### src/rtl/div_sequencer.sv
// Divider front-end: special cases and cache hits answer in the cycle after req, else the divider is launched and resp follows div_resp by one cycle.
// stall holds the pipeline while req is pending; flush kills the op, and a launched divide is drained before any relaunch.
module div_sequencer #(
    parameter int XLEN     = 32,
    parameter bit CACHE_EN = 1'b1
) (
    input  logic            clk,
    input  logic            rst,
    input  logic            req,
    input  logic [2:0]      req_funct3,
    input  logic [XLEN-1:0] req_a,
    input  logic [XLEN-1:0] req_b,
    input  logic            flush,
    output logic            stall,
    output logic            resp,
    output logic [XLEN-1:0] result,
    output logic            div_enable,
    output logic [2:0]      div_funct3,
    output logic [XLEN-1:0] div_a,
    output logic [XLEN-1:0] div_b,
    input  logic [XLEN-1:0] div_f,
    input  logic            div_resp
);

    typedef enum logic [2:0] {
        S_IDLE,
        S_ISSUE,
        S_WAIT,
        S_DRAIN,
        S_DONE
    } state_t;

    localparam logic [XLEN-1:0] INT_MIN = {1'b1, {(XLEN-1){1'b0}}};

    state_t          state_q;
    logic            resp_q;
    logic [XLEN-1:0] result_q;
    logic            en_q;
    logic [2:0]      f3_q;
    logic [XLEN-1:0] a_q;
    logic [XLEN-1:0] b_q;

    logic            cache_vld_q;
    logic [2:0]      cache_f3_q;
    logic [XLEN-1:0] cache_a_q;
    logic [XLEN-1:0] cache_b_q;
    logic [XLEN-1:0] cache_dat_q;

    logic            b_zero;
    logic            ovf;
    logic            special;
    logic [XLEN-1:0] special_res_d;
    logic            cache_hit;
    logic            accept;

    // funct3[0] = unsigned, funct3[1] = remainder
    always_comb begin
        b_zero        = (req_b == '0);
        ovf           = !req_funct3[0] && (req_a == INT_MIN) && (req_b == '1);
        special       = b_zero || ovf;
        special_res_d = '0;
        if (b_zero) begin
            special_res_d = req_funct3[1] ? req_a : '1;
        end else if (ovf) begin
            special_res_d = req_funct3[1] ? '0 : INT_MIN;
        end
        cache_hit = CACHE_EN && cache_vld_q && (cache_f3_q == req_funct3)
                    && (cache_a_q == req_a) && (cache_b_q == req_b);
        accept    = req && !flush && req_funct3[2];
    end

    always_ff @(posedge clk) begin
        if (rst) begin
            state_q     <= S_IDLE;
            resp_q      <= 1'b0;
            result_q    <= '0;
            en_q        <= 1'b0;
            f3_q        <= 3'b100;
            a_q         <= '0;
            b_q         <= '0;
            cache_vld_q <= 1'b0;
            cache_f3_q  <= 3'b100;
            cache_a_q   <= '0;
            cache_b_q   <= '0;
            cache_dat_q <= '0;
        end else begin
            en_q   <= 1'b0;
            resp_q <= 1'b0;
            case (state_q)
                S_IDLE: begin
                    if (accept) begin
                        if (special) begin
                            result_q <= special_res_d;
                            resp_q   <= 1'b1;
                            state_q  <= S_DONE;
                        end else if (cache_hit) begin
                            result_q <= cache_dat_q;
                            resp_q   <= 1'b1;
                            state_q  <= S_DONE;
                        end else begin
                            f3_q    <= req_funct3;
                            a_q     <= req_a;
                            b_q     <= req_b;
                            en_q    <= 1'b1;
                            state_q <= S_ISSUE;
                        end
                    end
                end
                S_ISSUE: begin
                    state_q <= flush ? S_DRAIN : S_WAIT;
                end
                S_WAIT: begin
                    if (div_resp) begin
                        // The divide finished, so the cache keeps it even when flushed.
                        if (CACHE_EN) begin
                            cache_vld_q <= 1'b1;
                            cache_f3_q  <= f3_q;
                            cache_a_q   <= a_q;
                            cache_b_q   <= b_q;
                            cache_dat_q <= div_f;
                        end
                        if (flush) begin
                            state_q <= S_IDLE;
                        end else begin
                            result_q <= div_f;
                            resp_q   <= 1'b1;
                            state_q  <= S_DONE;
                        end
                    end else if (flush) begin
                        state_q <= S_DRAIN;
                    end
                end
                S_DRAIN: begin
                    if (div_resp) begin
                        state_q <= S_IDLE;
                    end
                end
                S_DONE: begin
                    state_q <= S_IDLE;
                end
                default: begin
                    state_q <= S_IDLE;
                end
            endcase
        end
    end

    assign resp       = resp_q && !flush;
    assign stall      = req && !resp;
    assign result     = result_q;
    assign div_enable = en_q;
    assign div_funct3 = f3_q;
    assign div_a      = a_q;
    assign div_b      = b_q;

endmodule

### config.mk
export PLATFORM = ihp-sg13g2
export DESIGN_NAME = div_sequencer
export DESIGN_NICKNAME = d
export VERILOG_FILES = /design/src/rtl/div_sequencer.sv
export SDC_FILE = /design/constraint.sdc
export NUM_CORES = 1
export LEC_CHECK = 0
export BUFFER_PORTS_ARGS = -buffer_cell sg13g2_buf_2
export CORE_ASPECT_RATIO = 0.75
export CORE_MARGIN = 20
export CORE_UTILIZATION = 39
export DETAILED_ROUTE_END_ITERATION = 10
export PLACE_DENSITY = 0.56
export SYNTH_ARGS = -nofsm -noshare
export SYNTH_HDL_FRONTEND = slang
export SYNTH_SLANG_ARGS = --single-unit
### constraint.sdc
create_clock -name clk -period 2 [get_ports clk]
set_input_delay 0.3 -clock clk [delete_from_list [all_inputs] [get_ports clk]]
set_output_delay 0.3 -clock clk [all_outputs]
set_load 0.02 [all_outputs]
After elaboration in Yosys (flattened, before gate mapping)
Cells that the tools add are included.
Storage, ports and cells
  bits in registers: 204
  word-level logic and storage cells: 77
Operators by class
  equal/unequal tests: 14
  muxes and demuxes: 26
  bitwise gates (word level): 4
  reduce and logical (&&, ||, !) cells: 21
Operators by type and width (number)
  $mux 32: 9
  $eq 32x32->1: 2
  $eq 32x32->1 const B: 2
  $pmux 32 s2: 1
  $logic_not 32->1: 1
  $mux 3: 7
  $pmux 3 s4: 1
  $logic_and 1x1->1: 9
  $ne 2x2->1 const B: 4
  $mux 1: 7
  $eq 3x2->1 const B: 2
  $ne 3x3->1 const B: 2
  $reduce_and 5->1: 1
  $not 1->1: 4
  $reduce_and 4->1: 1
  $reduce_or 4->1: 1
  $eq 3x1->1 const B: 1
  $eq 3x3->1: 1
  $logic_not 1->1: 3
  $logic_not 3->1: 1
  $reduce_and 3->1: 1
  $pmux 1 s2: 1
  $reduce_and 2->1: 1
  $reduce_bool 2->1: 1
  $logic_or 1x1->1: 1

Longest topological paths before layout
Gate-level depths: netlist of the first run.
  word-level depth: 8
  mapped depth: 11
  gate-level depth less buffers: 7

Worst setup path before layout of the first run
Ideal clock, no wire load.
  path type: input to register
  start point: input port req_b[24]
  end point: register a_q[0] (netlist: div_a[0])
  arrival: 1.483 ns
  data required time: 1.878 ns
  slack: 0.396 ns
  stages: 11
  cells stage by stage: and4_1 -> nand4_1 -> nor4_2 -> nand4_1 -> buf_4 -> and2_1 -> nand3_1 -> buf_8 -> buf_16 -> buf_16 -> mux2_1
On the way
  word-level cells in the longest chain between the ends: 5
Ends and longest elaborated chain
  start: declaration: RTL line 12  | input logic [XLEN-1:0] req_b,
  $eq 32x32->1: RTL line 59  | ovf = !req_funct3[0] && (req_a == INT_MIN) && (req_b == '1);
  $logic_and 1x1->1: RTL line 59
  $logic_or 1x1->1: RTL line 60  | special = b_zero || ovf;
  $not 1->1 (no source line)
  $reduce_and 4->1 (no source line) (*)
  end signal: assignment: RTL line 102  | a_q <= req_a;
  end: declaration: RTL line 40  | logic [XLEN-1:0] a_q;
Every way passes the cells marked *; elsewhere a longest branch is shown, timed or not.
A chain may end at the register's enable or synchronous reset.

Worst setup path after layout of the first run
  start point: input port req_a[1]
  end point: register result_q[6] (netlist: result[6])
On the way
  word-level cells in the longest chain between the ends: 8
Ends and longest elaborated chain
  start: declaration: RTL line 11  | input logic [XLEN-1:0] req_a,
  $eq 32x32->1: RTL line 59
  $logic_and 1x1->1 (2 in a row): RTL line 59
  $mux 32: RTL line 64  | end else if (ovf) begin
  $mux 32: RTL line 62  | if (b_zero) begin
  $mux 32: RTL line 92  | if (special) begin
  $mux 32: RTL line 91  | if (accept) begin
  $pmux 32 s2: RTL line 89  | case (state_q)
  end signal: assignment: RTL line 93  | result_q <= special_res_d;
  end signal: assignment: RTL line 97  | result_q <= cache_dat_q;
  end signal: assignment: RTL line 125  | result_q <= div_f;
  end: declaration: RTL line 37  | logic [XLEN-1:0] result_q;
Parallel ways exist; a longest one is shown, timed or not. The select of a mux whose other input is x is not followed.

==> flow_summary.json, run 1 <==
{
  "fin_crit_ns": 1.86,
  "insertion_delay_ns": 0.31,
  "crit_path_end_kind": "flop",
  "netlist.area_leader.share_pct": 49.1,
  "seq_area_frac_synth_pct": 49.1,
  "nets": 1905,
  "cts_tree": "done",
  "finish.instance_area_sq_mm": 0.0264,
  "slew_violations": 0,
  "power_leakage_nw": 1660,
  "yosysUniqueCellTypes": 32,
  "wl_per_cell_um": 30.2,
  "vias": 9793,
  "clock_sinks": 204,
  "syn_inst": 1236,
  "syn_area_sq_mm": 0.0204,
  "start_kind": "input pin",
  "portBuffers": 205,
  "grt_max_degree": 9,
  "synth.avg_cell_area_sq_um": 16.5,
  "min_period_over_period_pct": 92.8,
  "ys_warn_count": 1,
  "row_count": 51,
  "wl_um": 54400,
  "status": "completed",
  "grt_pass1_wl_um": 79900,
  "core_sq_mm": 0.0508,
  "die_w_um": 304,
  "skew_ns": 0.0142,
  "track_usage_pct": 9.66,
  "cts_made_buffers": 31,
  "critical-path-max-stage-delay_ns": 0.27,
  "worstPathRequired_ns": 2.18,
  "worstPathArrival_ns": 2.04,
  "place_congestion": 0.550,
  "yosysTopAreaCell": "dfrbpq_1",
  "cts.htree.levels": 2,
  "start_util_pct": 40.1,
  "ys_top_cells_by_area": "dfrbpq_1 49%, nor2b_1 10%, mux2_1 8.8%, nand2_1 7.1%, a21oi_1 4.5%",
  "globalRoute.totalOverflow": 0,
  "pwr_density_cell_mw_per_mm2": 377,
  "antenna_found_initial": 0,
  "worst-path-max-fanout": 8,
  "crit_chain": "buf_2 > nor4_1 > nand4_1 > buf_4 > nor3_1 > nand4_1 > buf_2 > buf_4 > buf_8 > a221oi_1 > nor3_1 > mux2_1",
  "antenna_cells": 0,
  "vdd_drop_max_v": 0.00624,
  "root_buffer": "buf_8",
  "hpwl_um": 45400,
  "viasPerCell": 5.43,
  "final_util_pct": 52.0,
  "postCtsSetupRepairBufs": 0,
  "tightest_slew_ns": 0.278,
  "critPathKind": "in2reg",
  "min_path_type": "in2reg",
  "fanout_violations": 0,
  "max-slew-margin-rel_pct": 88.9,
  "rsz0062_at_grt": "false",
  "cp_slowest_cell": "nor4_1",
  "setup_viol": 0,
  "fmax_ghz": 0.539,
  "die_y_um": 238,
  "whs_ns": 0.178,
  "nWellTaps": 0,
  "drive_above_1_share_pct": 17.8,
  "cts.clk_slew.worst_paths_ns": 0.03,
  "placed_area_sq_mm": 0.0250,
  "finalHoldViolations": 0,
  "syn_to_final_growth_pct": 29.7,
  "clockBufferDepth": 3,
  "grt_pass1_vias": 10441,
  "ios": 206,
  "first_iter_violations": 473,
  "route.detailed.drc": 0,
  "ys_seq_elements": 204,
  "detail-route-antenna-nets": 0,
  "maxCapViolations": 0,
  "design.die.area_sq_mm": 0.0723,
  "first_pass_iters": 6,
  "ctsHoldBuffers": 0
}
==> critical path: cells and delay by family <==
family | cells | cell delay (ns)
simple gates | 5 | 0.87
buf+inv | 5 | 0.56
compound gates | 1 | 0.19
mux | 1 | 0.12
==> cells by family after synthesis <==
logic type      count (synthesis)  synth area share, %
other cells                     1               0.0356
flops                         204                 49.1
xor+xnor                       32                 2.28
compound gates                152                 7.79
buf+inv                       117                 5.35
simple gates                  631                 26.7
mux                            99                 8.82
==> cell type report <==
cell class	instances	area, sq um
clock buffers	33	1390
clock inverters	1	10.9
fillers	2986	24400
inverters	26	143
multi-input cells	914	9290
flip-flops and latches	204	9990
tie cells	204	1480
repair buffers	420	4100
==> final timing paths <==
| check | startpoint | end | slack, ns | cells past startpoint |
|---|---|---|---|---|
| setup / recovery | req_a[1] | result[6] | 0.14 | 12 |
| hold / removal | div_f[13] | cache_dat_q[13] | 0.18 | 3 |
| setup reg to reg | cache_b_q[25] | result[13] | 0.25 | 11 |
| hold reg to reg | cache_dat_q[13] | cache_dat_q[13] | 0.29 | 2 |
==> cells in the final DEF, fill, tap and decap left out, drive strengths merged <==
cell,count
nand4,19
a221oi,34
mux2,99
and4,2
or4,2
nand3,6
nor3,36
buf,453
a22oi,10
nor2,55
xor2,25
inv,27
o21ai,5
nand2,200
and3,1
and2,4
dfrbpq,204
nor4,31
a21oi,103
nand2b,36
or2,4
xnor2,7
tiehi,204
or3,2
nor2b,233
==> Yosys cell counts <==
cell and count:
a21oi_1 102, a21oi_2 1, a221oi_1 34, a22oi_1 10
and2_1 4, and3_1 1, and4_1 2, buf_1 63
buf_16 3, buf_2 15, buf_4 2, buf_8 8
dfrbpq_1 204, inv_1 25, inv_2 1, mux2_1 99
nand2_1 200, nand2b_1 36, nand3_1 6, nand4_1 19
nor2_1 55, nor2b_1 233, nor3_1 36, nor4_1 27
nor4_2 4, o21ai_1 5, or2_1 4, or3_1 2
or4_1 2, tiehi 1, xnor2_1 7, xor2_1 25
==> flip-flops by register name, summed over array words and instances, names as in the netlist <==
register	cells
cache_dat_q	32
result	32
cache_vld_q	1
cache_b_q	32
resp_q	1
state_q	3
div_enable	1
div_b	32
cache_a_q	32
div_a	32
div_funct3	3
cache_f3_q	3
==> layer usage <==
layer	GRT usage (%)	vias to the layer above	routed length (um)
Metal1	-	5246	-
Metal2	21.8	4401	26900
Metal3	17.1	140	26500
Metal4	0.00586	6	823
Metal5	0.0703	-	137
==> stage by stage <==
stage	power, W	std cells	worst slack [ns]	TNS (ns)
finish	0.00995	1802	0.144	0
global route	0.0102	1802	0.00853	0
CTS	0.00997	1802	0.107	0
detailed placement	0.00654	1768	-0.168	-7.23
global placement	0.00653	1768	-0.147	-6.78
floorplan	0.00615	1439	0.396	0
==> power breakdown <==
group | switching (W) | total, W | internal, W
Combinational | 0.000468 | 0.000828 | 0.000360
Sequential | 0.0000386 | 0.00567 | 0.00563
Clock | 0.00124 | 0.00345 | 0.00221
==> repair_timing <==
item	4_1_cts	5_1_grt
endpoints found under the hold margin	0	0
resized for setup	0	1
setup endpoints to repair	0	28
(Power assumes the default switching activity.)
==> run 2, diff against run 1 <==
ABC_AREA = 1   (was not set)
==> run 2 against run 1 <==
  * Critical path depth down 2
  * Sequential share of layout area up 0.27 points
  * Worst setup slack worse by 0.0011 ns
  * Synthesized cell count up 26%
  * Synthesized area up 3.5%
  * Combinational power rose to 2.7 times the previous value
  * Design area down 0.71%
  * Hold slack better by 0.024 ns
  * Critical endpoint is now cache_a_q[4]
  * Largest power group unchanged
==> flow_summary.json, run 2 <==
{
  "pwr_density_cell_mw_per_mm2": 459,
  "syn_area_sq_mm": 0.0211,
  "die_y_um": 241,
  "antenna_found_initial": 0,
  "setup_viol": 0,
  "worstPathRequired_ns": 2.18,
  "seq_area_frac_synth_pct": 47.4,
  "fmax_ghz": 0.539,
  "hpwl_um": 49700,
  "max-slew-margin-rel_pct": 86.9,
  "skew_ns": 0.0185,
  "clock_sinks": 204,
  "syn_inst": 1558,
  "fin_crit_ns": 1.86,
  "finalHoldViolations": 0,
  "finish.instance_area_sq_mm": 0.0262,
  "nets": 2169,
  "detail-route-antenna-nets": 0,
  "layout_setup_ws_ns": 0.143,
  "design.die.area_sq_mm": 0.0745,
  "antenna_cells": 0,
  "nWellTaps": 0,
  "rsz0062_at_grt": "false",
  "drive_above_1_share_pct": 16.4,
  "viasPerCell": 5.36,
  "portBuffers": 205,
  "critical-path-max-stage-delay_ns": 0.26,
  "placed_area_sq_mm": 0.0248,
  "grt_pass1_vias": 11799,
  "cts.clk_slew.worst_paths_ns": 0.03,
  "first_pass_iters": 5,
  "start_kind": "flop",
  "status": "completed",
  "insertion_delay_ns": 0.32,
  "track_usage_pct": 10.3,
  "wl_um": 59400,
  "final_cell_mix": "323 x nand2_1, 226 x buf_2, 204 x dfrbpq_1, 204 x tiehi, 197 x inv_1",
  "cp_slowest_cell": "nor2_1",
  "use_metal3_pct": 19.5,
  "fanout_violations": 0,
  "grtUsagemetal4_pct": 0.0688,
  "place_congestion": 0.549,
  "row_count": 52,
  "crit_chain": "nor2_2 > inv_1 > nor2_1 > inv_2 > nor2_1 > buf_2 > buf_1 > buf_1 > o21ai_1 > a21oi_1",
  "vdd_drop_max_v": 0.0139,
  "root_buffer": "buf_8",
  "cts.htree.levels": 2,
  "wl_per_cell_um": 28.7,
  "crit_path_end_kind": "flop",
  "die_w_um": 309,
  "tightest_slew_ns": 0.328,
  "cp_num_buf_inv": 5,
  "ys_warn_count": 1,
  "cpLargestDelayFamily": "buffers and inverters",
  "synth-main-ff-cell": "dfrbpq_1",
  "min_path_type": "in2reg",
  "vias": 11083,
  "clockBufferDepth": 3,
  "fill_cells": 3292,
  "grt.busiest_layer": "Metal2",
  "ys_seq_elements": 204,
  "globalRoute.totalOverflow": 0,
  "core_sq_mm": 0.0527,
  "pre_cts_slack_ns": -0.00276,
  "ios": 206,
  "maxCapViolations": 0,
  "first_iter_violations": 528,
  "grt_pass1_wl_um": 86800,
  "cts_tree": "done",
  "power_leakage_nw": 1750,
  "multi_input_area_sq_mm": 0.00877,
  "syn_to_final_growth_pct": 24.3,
  "yosys.cell_count.top_type": "nand2_1",
  "seq_area_sq_mm": 0.00999,
  "yosysUniqueCellTypes": 29,
  "use_metal2_pct": 21.7,
  "route.detailed.drc": 0,
  "synth.avg_cell_area_sq_um": 13.5,
  "worst-path-max-fanout": 8,
  "final_common_cell": "nand2_1",
  "ys_top_cells_by_area": "dfrbpq_1 47%, nand2_1 11%, a21oi_1 6.5%, o21ai_1 6.4%, inv_1 5.1%",
  "critPathKind": "reg2reg",
  "netlist.area_leader.share_pct": 47.4,
  "yosys-top-cells-count": "324 x nand2_1, 204 x dfrbpq_1, 197 x inv_1",
  "grt_max_degree": 9,
  "slew_violations": 0,
  "min_period_over_period_pct": 92.8,
  "cts_made_buffers": 31,
  "start_util_pct": 40.0,
  "worstPathArrival_ns": 2.03,
  "yosysTopAreaCell": "dfrbpq_1"
}
-- run 2: metrics by stage --
stage               total power, W   TNS, ns  instances  utilization, %  hold WS [ns]
floorplan                  0.00778         0       1761               -         0.266
global placement           0.00856  -0.00148       2032            47.1         0.276
detailed placement         0.00858  -0.00561       2032            47.1         0.279
CTS                         0.0121         0       2066            49.7         0.175
global route                0.0125         0       2066            49.7         0.173
finish                      0.0120         0       2066            49.7         0.203
-- run 2: final cells by class --
| type | instances | area share [%] |
|---|---|---|
| Sequential cell | 204 | 38.1 |
| Multi-Input combinational cell | 1030 | 33.4 |
| Timing Repair Buffer | 367 | 12.5 |
| Tie cell | 204 | 5.65 |
| Clock buffer | 33 | 5.29 |
| Inverter | 227 | 4.98 |
| Clock inverter | 1 | 0.0415 |
-- run 2: worst min-delay path: stages --
cell	delay, ns
buf_2	0.06
o21ai_1	0.09
a21oi_1	0.03
-- run 2: repair_timing --
item	in CTS	in global routing
setup buffers	0	0
hold buffers	0	0
endpoints found under the setup margin	0	3
hold endpoints to repair	0	0
gates resized for setup	0	2
-- run 2: worst paths after layout --
kind / startpoint / to / slack [ns] / cells after the start
setup / recovery: state_q[2] / cache_a_q[4] / 0.14 / 10
hold / removal: div_f[28] / cache_dat_q[28] / 0.20 / 3
setup reg to reg: state_q[2] / cache_a_q[4] / 0.14 / 10
hold reg to reg: cache_dat_q[4] / cache_dat_q[4] / 0.28 / 2
-- run 2: power breakdown --
part           switching, W  internal (W)
sequential         0.000188       0.00615
clock               0.00127       0.00221
combinational       0.00139      0.000831
-- run 2: layer usage --
metal / routed length, um / vias up
Metal1: - / 5912
Metal2: 27400 / 4996
Metal3: 30700 / 171
Metal4: 1020 / 4
Metal5: 248 / -
-- run 2: cells by family (layout without fill, tap and decap cells) --
logic type | Yosys count | count (layout) | share of synthesized area (%)
and+or+nand+nor | 696 | 696 | 26.6
buffers and inverters | 323 | 628 | 11.0
AOI/OAI and AO/OA | 320 | 320 | 14.0
DFF | 204 | 204 | 47.4
xor gates and xnor gates | 14 | 14 | 0.964
other | 1 | 204 | 0.0344
==> run 3, diff against run 2 <==
GPL_TIMING_DRIVEN = 0   (was not set)
REMOVE_ABC_BUFFERS = 1   (was not set)
==> run 3 against run 2 <==
  * Clock power is essentially flat
  * Worst setup slack lost 0.067 ns
  * Combinational power up 2%
  * Sequential power barely moved
  * Core utilization rose by 0.42 points
  * Critical path depth rose by 8
  * Cell count is essentially flat
  * Sequential share of layout area shrank 0.31 points
  * Count of clock-buffer cells in the layout unchanged
  * Total power is 0.38% higher
  * Clock skew shrank 0.014 ns
==> flow_summary.json, run 3 (synthesized netlist as in run 2, its figures left out) <==
{
  "multi_input_area_sq_mm": 0.00883,
  "cts_tree": "done",
  "place_congestion": 0.518,
  "pwr_density_cell_mw_per_mm2": 457,
  "drt-metal2-wl_um": 29400,
  "final_cells": 2065,
  "die_w_um": 309,
  "drive_above_1_share_pct": 17.8,
  "grt_pass1_wl_um": 86200,
  "wl_um": 59500,
  "route.detailed.drc": 0,
  "power.total_w": 0.0121,
  "start_kind": "input pin",
  "min_period_over_period_pct": 96.2,
  "reg2reg_depth": 15,
  "clockBufferDepth": 3,
  "portBuffers": 205,
  "skew_ns": 0.00444,
  "worstPathRequired_ns": 2.19,
  "worst-path-max-fanout": 8,
  "wl_per_cell_um": 28.8,
  "cp_common_cell": "buf_8",
  "vias": 11022,
  "first_iter_violations": 497,
  "nWellTaps": 0,
  "wl_metal4_um": 1250,
  "fanout_violations": 0,
  "placed_area_sq_mm": 0.0245,
  "fill_cells": 3260,
  "worstPathArrival_ns": 2.12,
  "vdd_drop_max_v": 0.0349,
  "nets": 2168,
  "detail-route-antenna-nets": 0,
  "final_cell_mix": "318 x nand2_1, 219 x buf_2, 204 x tiehi",
  "finalHoldViolations": 0,
  "tightest_slew_ns": 0.237,
  "grt_max_degree": 9,
  "row_count": 52,
  "status": "completed",
  "start_util_pct": 40.0,
  "cts.htree.levels": 2,
  "critical-path-max-stage-delay_ns": 0.25,
  "cpLargestDelayFamily": "simple AND/OR/NAND/NOR gates",
  "maxCapViolations": 0,
  "crit_path_end_kind": "flop",
  "cts.clk_slew.worst_paths_ns": 0.03,
  "insertion_delay_ns": 0.31,
  "slew_violations": 0,
  "track_usage_pct": 10.3,
  "final_common_cell": "nand2_1",
  "worst-path-stages": 18,
  "max-slew-margin-rel_pct": 90.6,
  "clock_sinks": 204,
  "viasPerCell": 5.34,
  "core_sq_mm": 0.0527,
  "syn_to_final_growth_pct": 25.4,
  "design.die.area_sq_mm": 0.0745,
  "cts_made_buffers": 31,
  "fmax_ghz": 0.520,
  "finish.instance_area_sq_mm": 0.0264,
  "wl_metal3_um": 28800,
  "root_buffer": "buf_8",
  "seq_area_sq_mm": 0.0100,
  "die_y_um": 241,
  "ios": 206,
  "cp_slowest_cell": "nand4_1",
  "dp_cells": 2021,
  "cp_num_buf_inv": 9,
  "antenna_found_initial": 0,
  "fin_crit_ns": 1.92,
  "min_path_type": "in2reg",
  "globalRoute.totalOverflow": 0,
  "first_pass_iters": 4,
  "crit_chain": "buf_2 > inv_1 > nand4_1 > nor3_1 > nand3_1 > nand2_2 > buf_8 > inv_8 > buf_8 > nand2_2 > nor2_2 > buf_8 > buf_8 > nand2_2 > buf_8 > buf_4 > nand2_1 > nor2b_1",
  "critPathKind": "in2reg",
  "hpwl_um": 48600,
  "grt_pass1_vias": 11355,
  "hold_path_depth": 2,
  "power_leakage_nw": 1750,
  "setup_viol": 0,
  "antenna_cells": 0
}
run 3: changes by cell type in the layout (fill, tap and decap cells not counted), moves of 6 or more:
cell,before,now
nor2_2,21,28
buf_2,226,219
buf_1,124,114
buf_4,8,19
nor2_1,130,123
inv_1,197,191
run 3: layer usage:
| layer | part of all wire (%) | vias up | track usage (%) |
|---|---|---|---|
| Metal1 | - | 5911 | - |
| Metal2 | 49 | 4920 | 23.3 |
| Metal3 | 48 | 191 | 18.1 |
| Metal4 | 2.1 | 0 | 0.0401 |
| Metal5 | 0 | - | 0 |
run 3: where the power goes:
| group | internal, W | total (W) | switching, W |
|---|---|---|---|
| clock | 0.00221 | 0.00351 | 0.00130 |
| combinational | 0.000837 | 0.00227 | 0.00143 |
| sequential | 0.00615 | 0.00631 | 0.000155 |
| total | 0.00920 | 0.0121 | 0.00289 |
run 3: cell type report:
class,count,area share (%)
clock buffers,33,5.25
repair buffers,366,12.9
inverters,227,4.99
multi-input cells,1030,33.4
clock inverters,1,0.0412
tie cells,204,5.60
flip-flops and latches,204,37.8
run 3: repair_timing:
action,CTS,global route
hold buffers,0,0
setup buffers,6,10
setup endpoints to repair,203,168
pin swaps,5,13
gates resized for setup,70,46
run 3: path summary, 6_finish.rpt:
kind / start / end / slack (ns)
worst min-delay path: rst / cache_vld_q / 0.20
worst max-delay path: req_a[2] / div_a[20] / 0.08
worst max register to register: state_q[2] / cache_dat_q[9] / 0.15
worst min register to register: cache_dat_q[15] / cache_dat_q[15] / 0.29
run 3: metrics by stage:
stage          utilization [%]  worst slack [ns]  hold slack [ns]  setup TNS (ns)
2_1_floorplan                -             -3.93            0.267         -471.85
3_3_place_gp              44.4             -8.25            0.276        -1082.72
3_5_place_dp              46.4             -2.04            0.280         -211.35
4_1_cts                   49.6         0.0000389            0.166               0
5_1_grt                   50.1          -0.00813            0.165         -0.0205
6_report                  50.1            0.0762            0.197               0
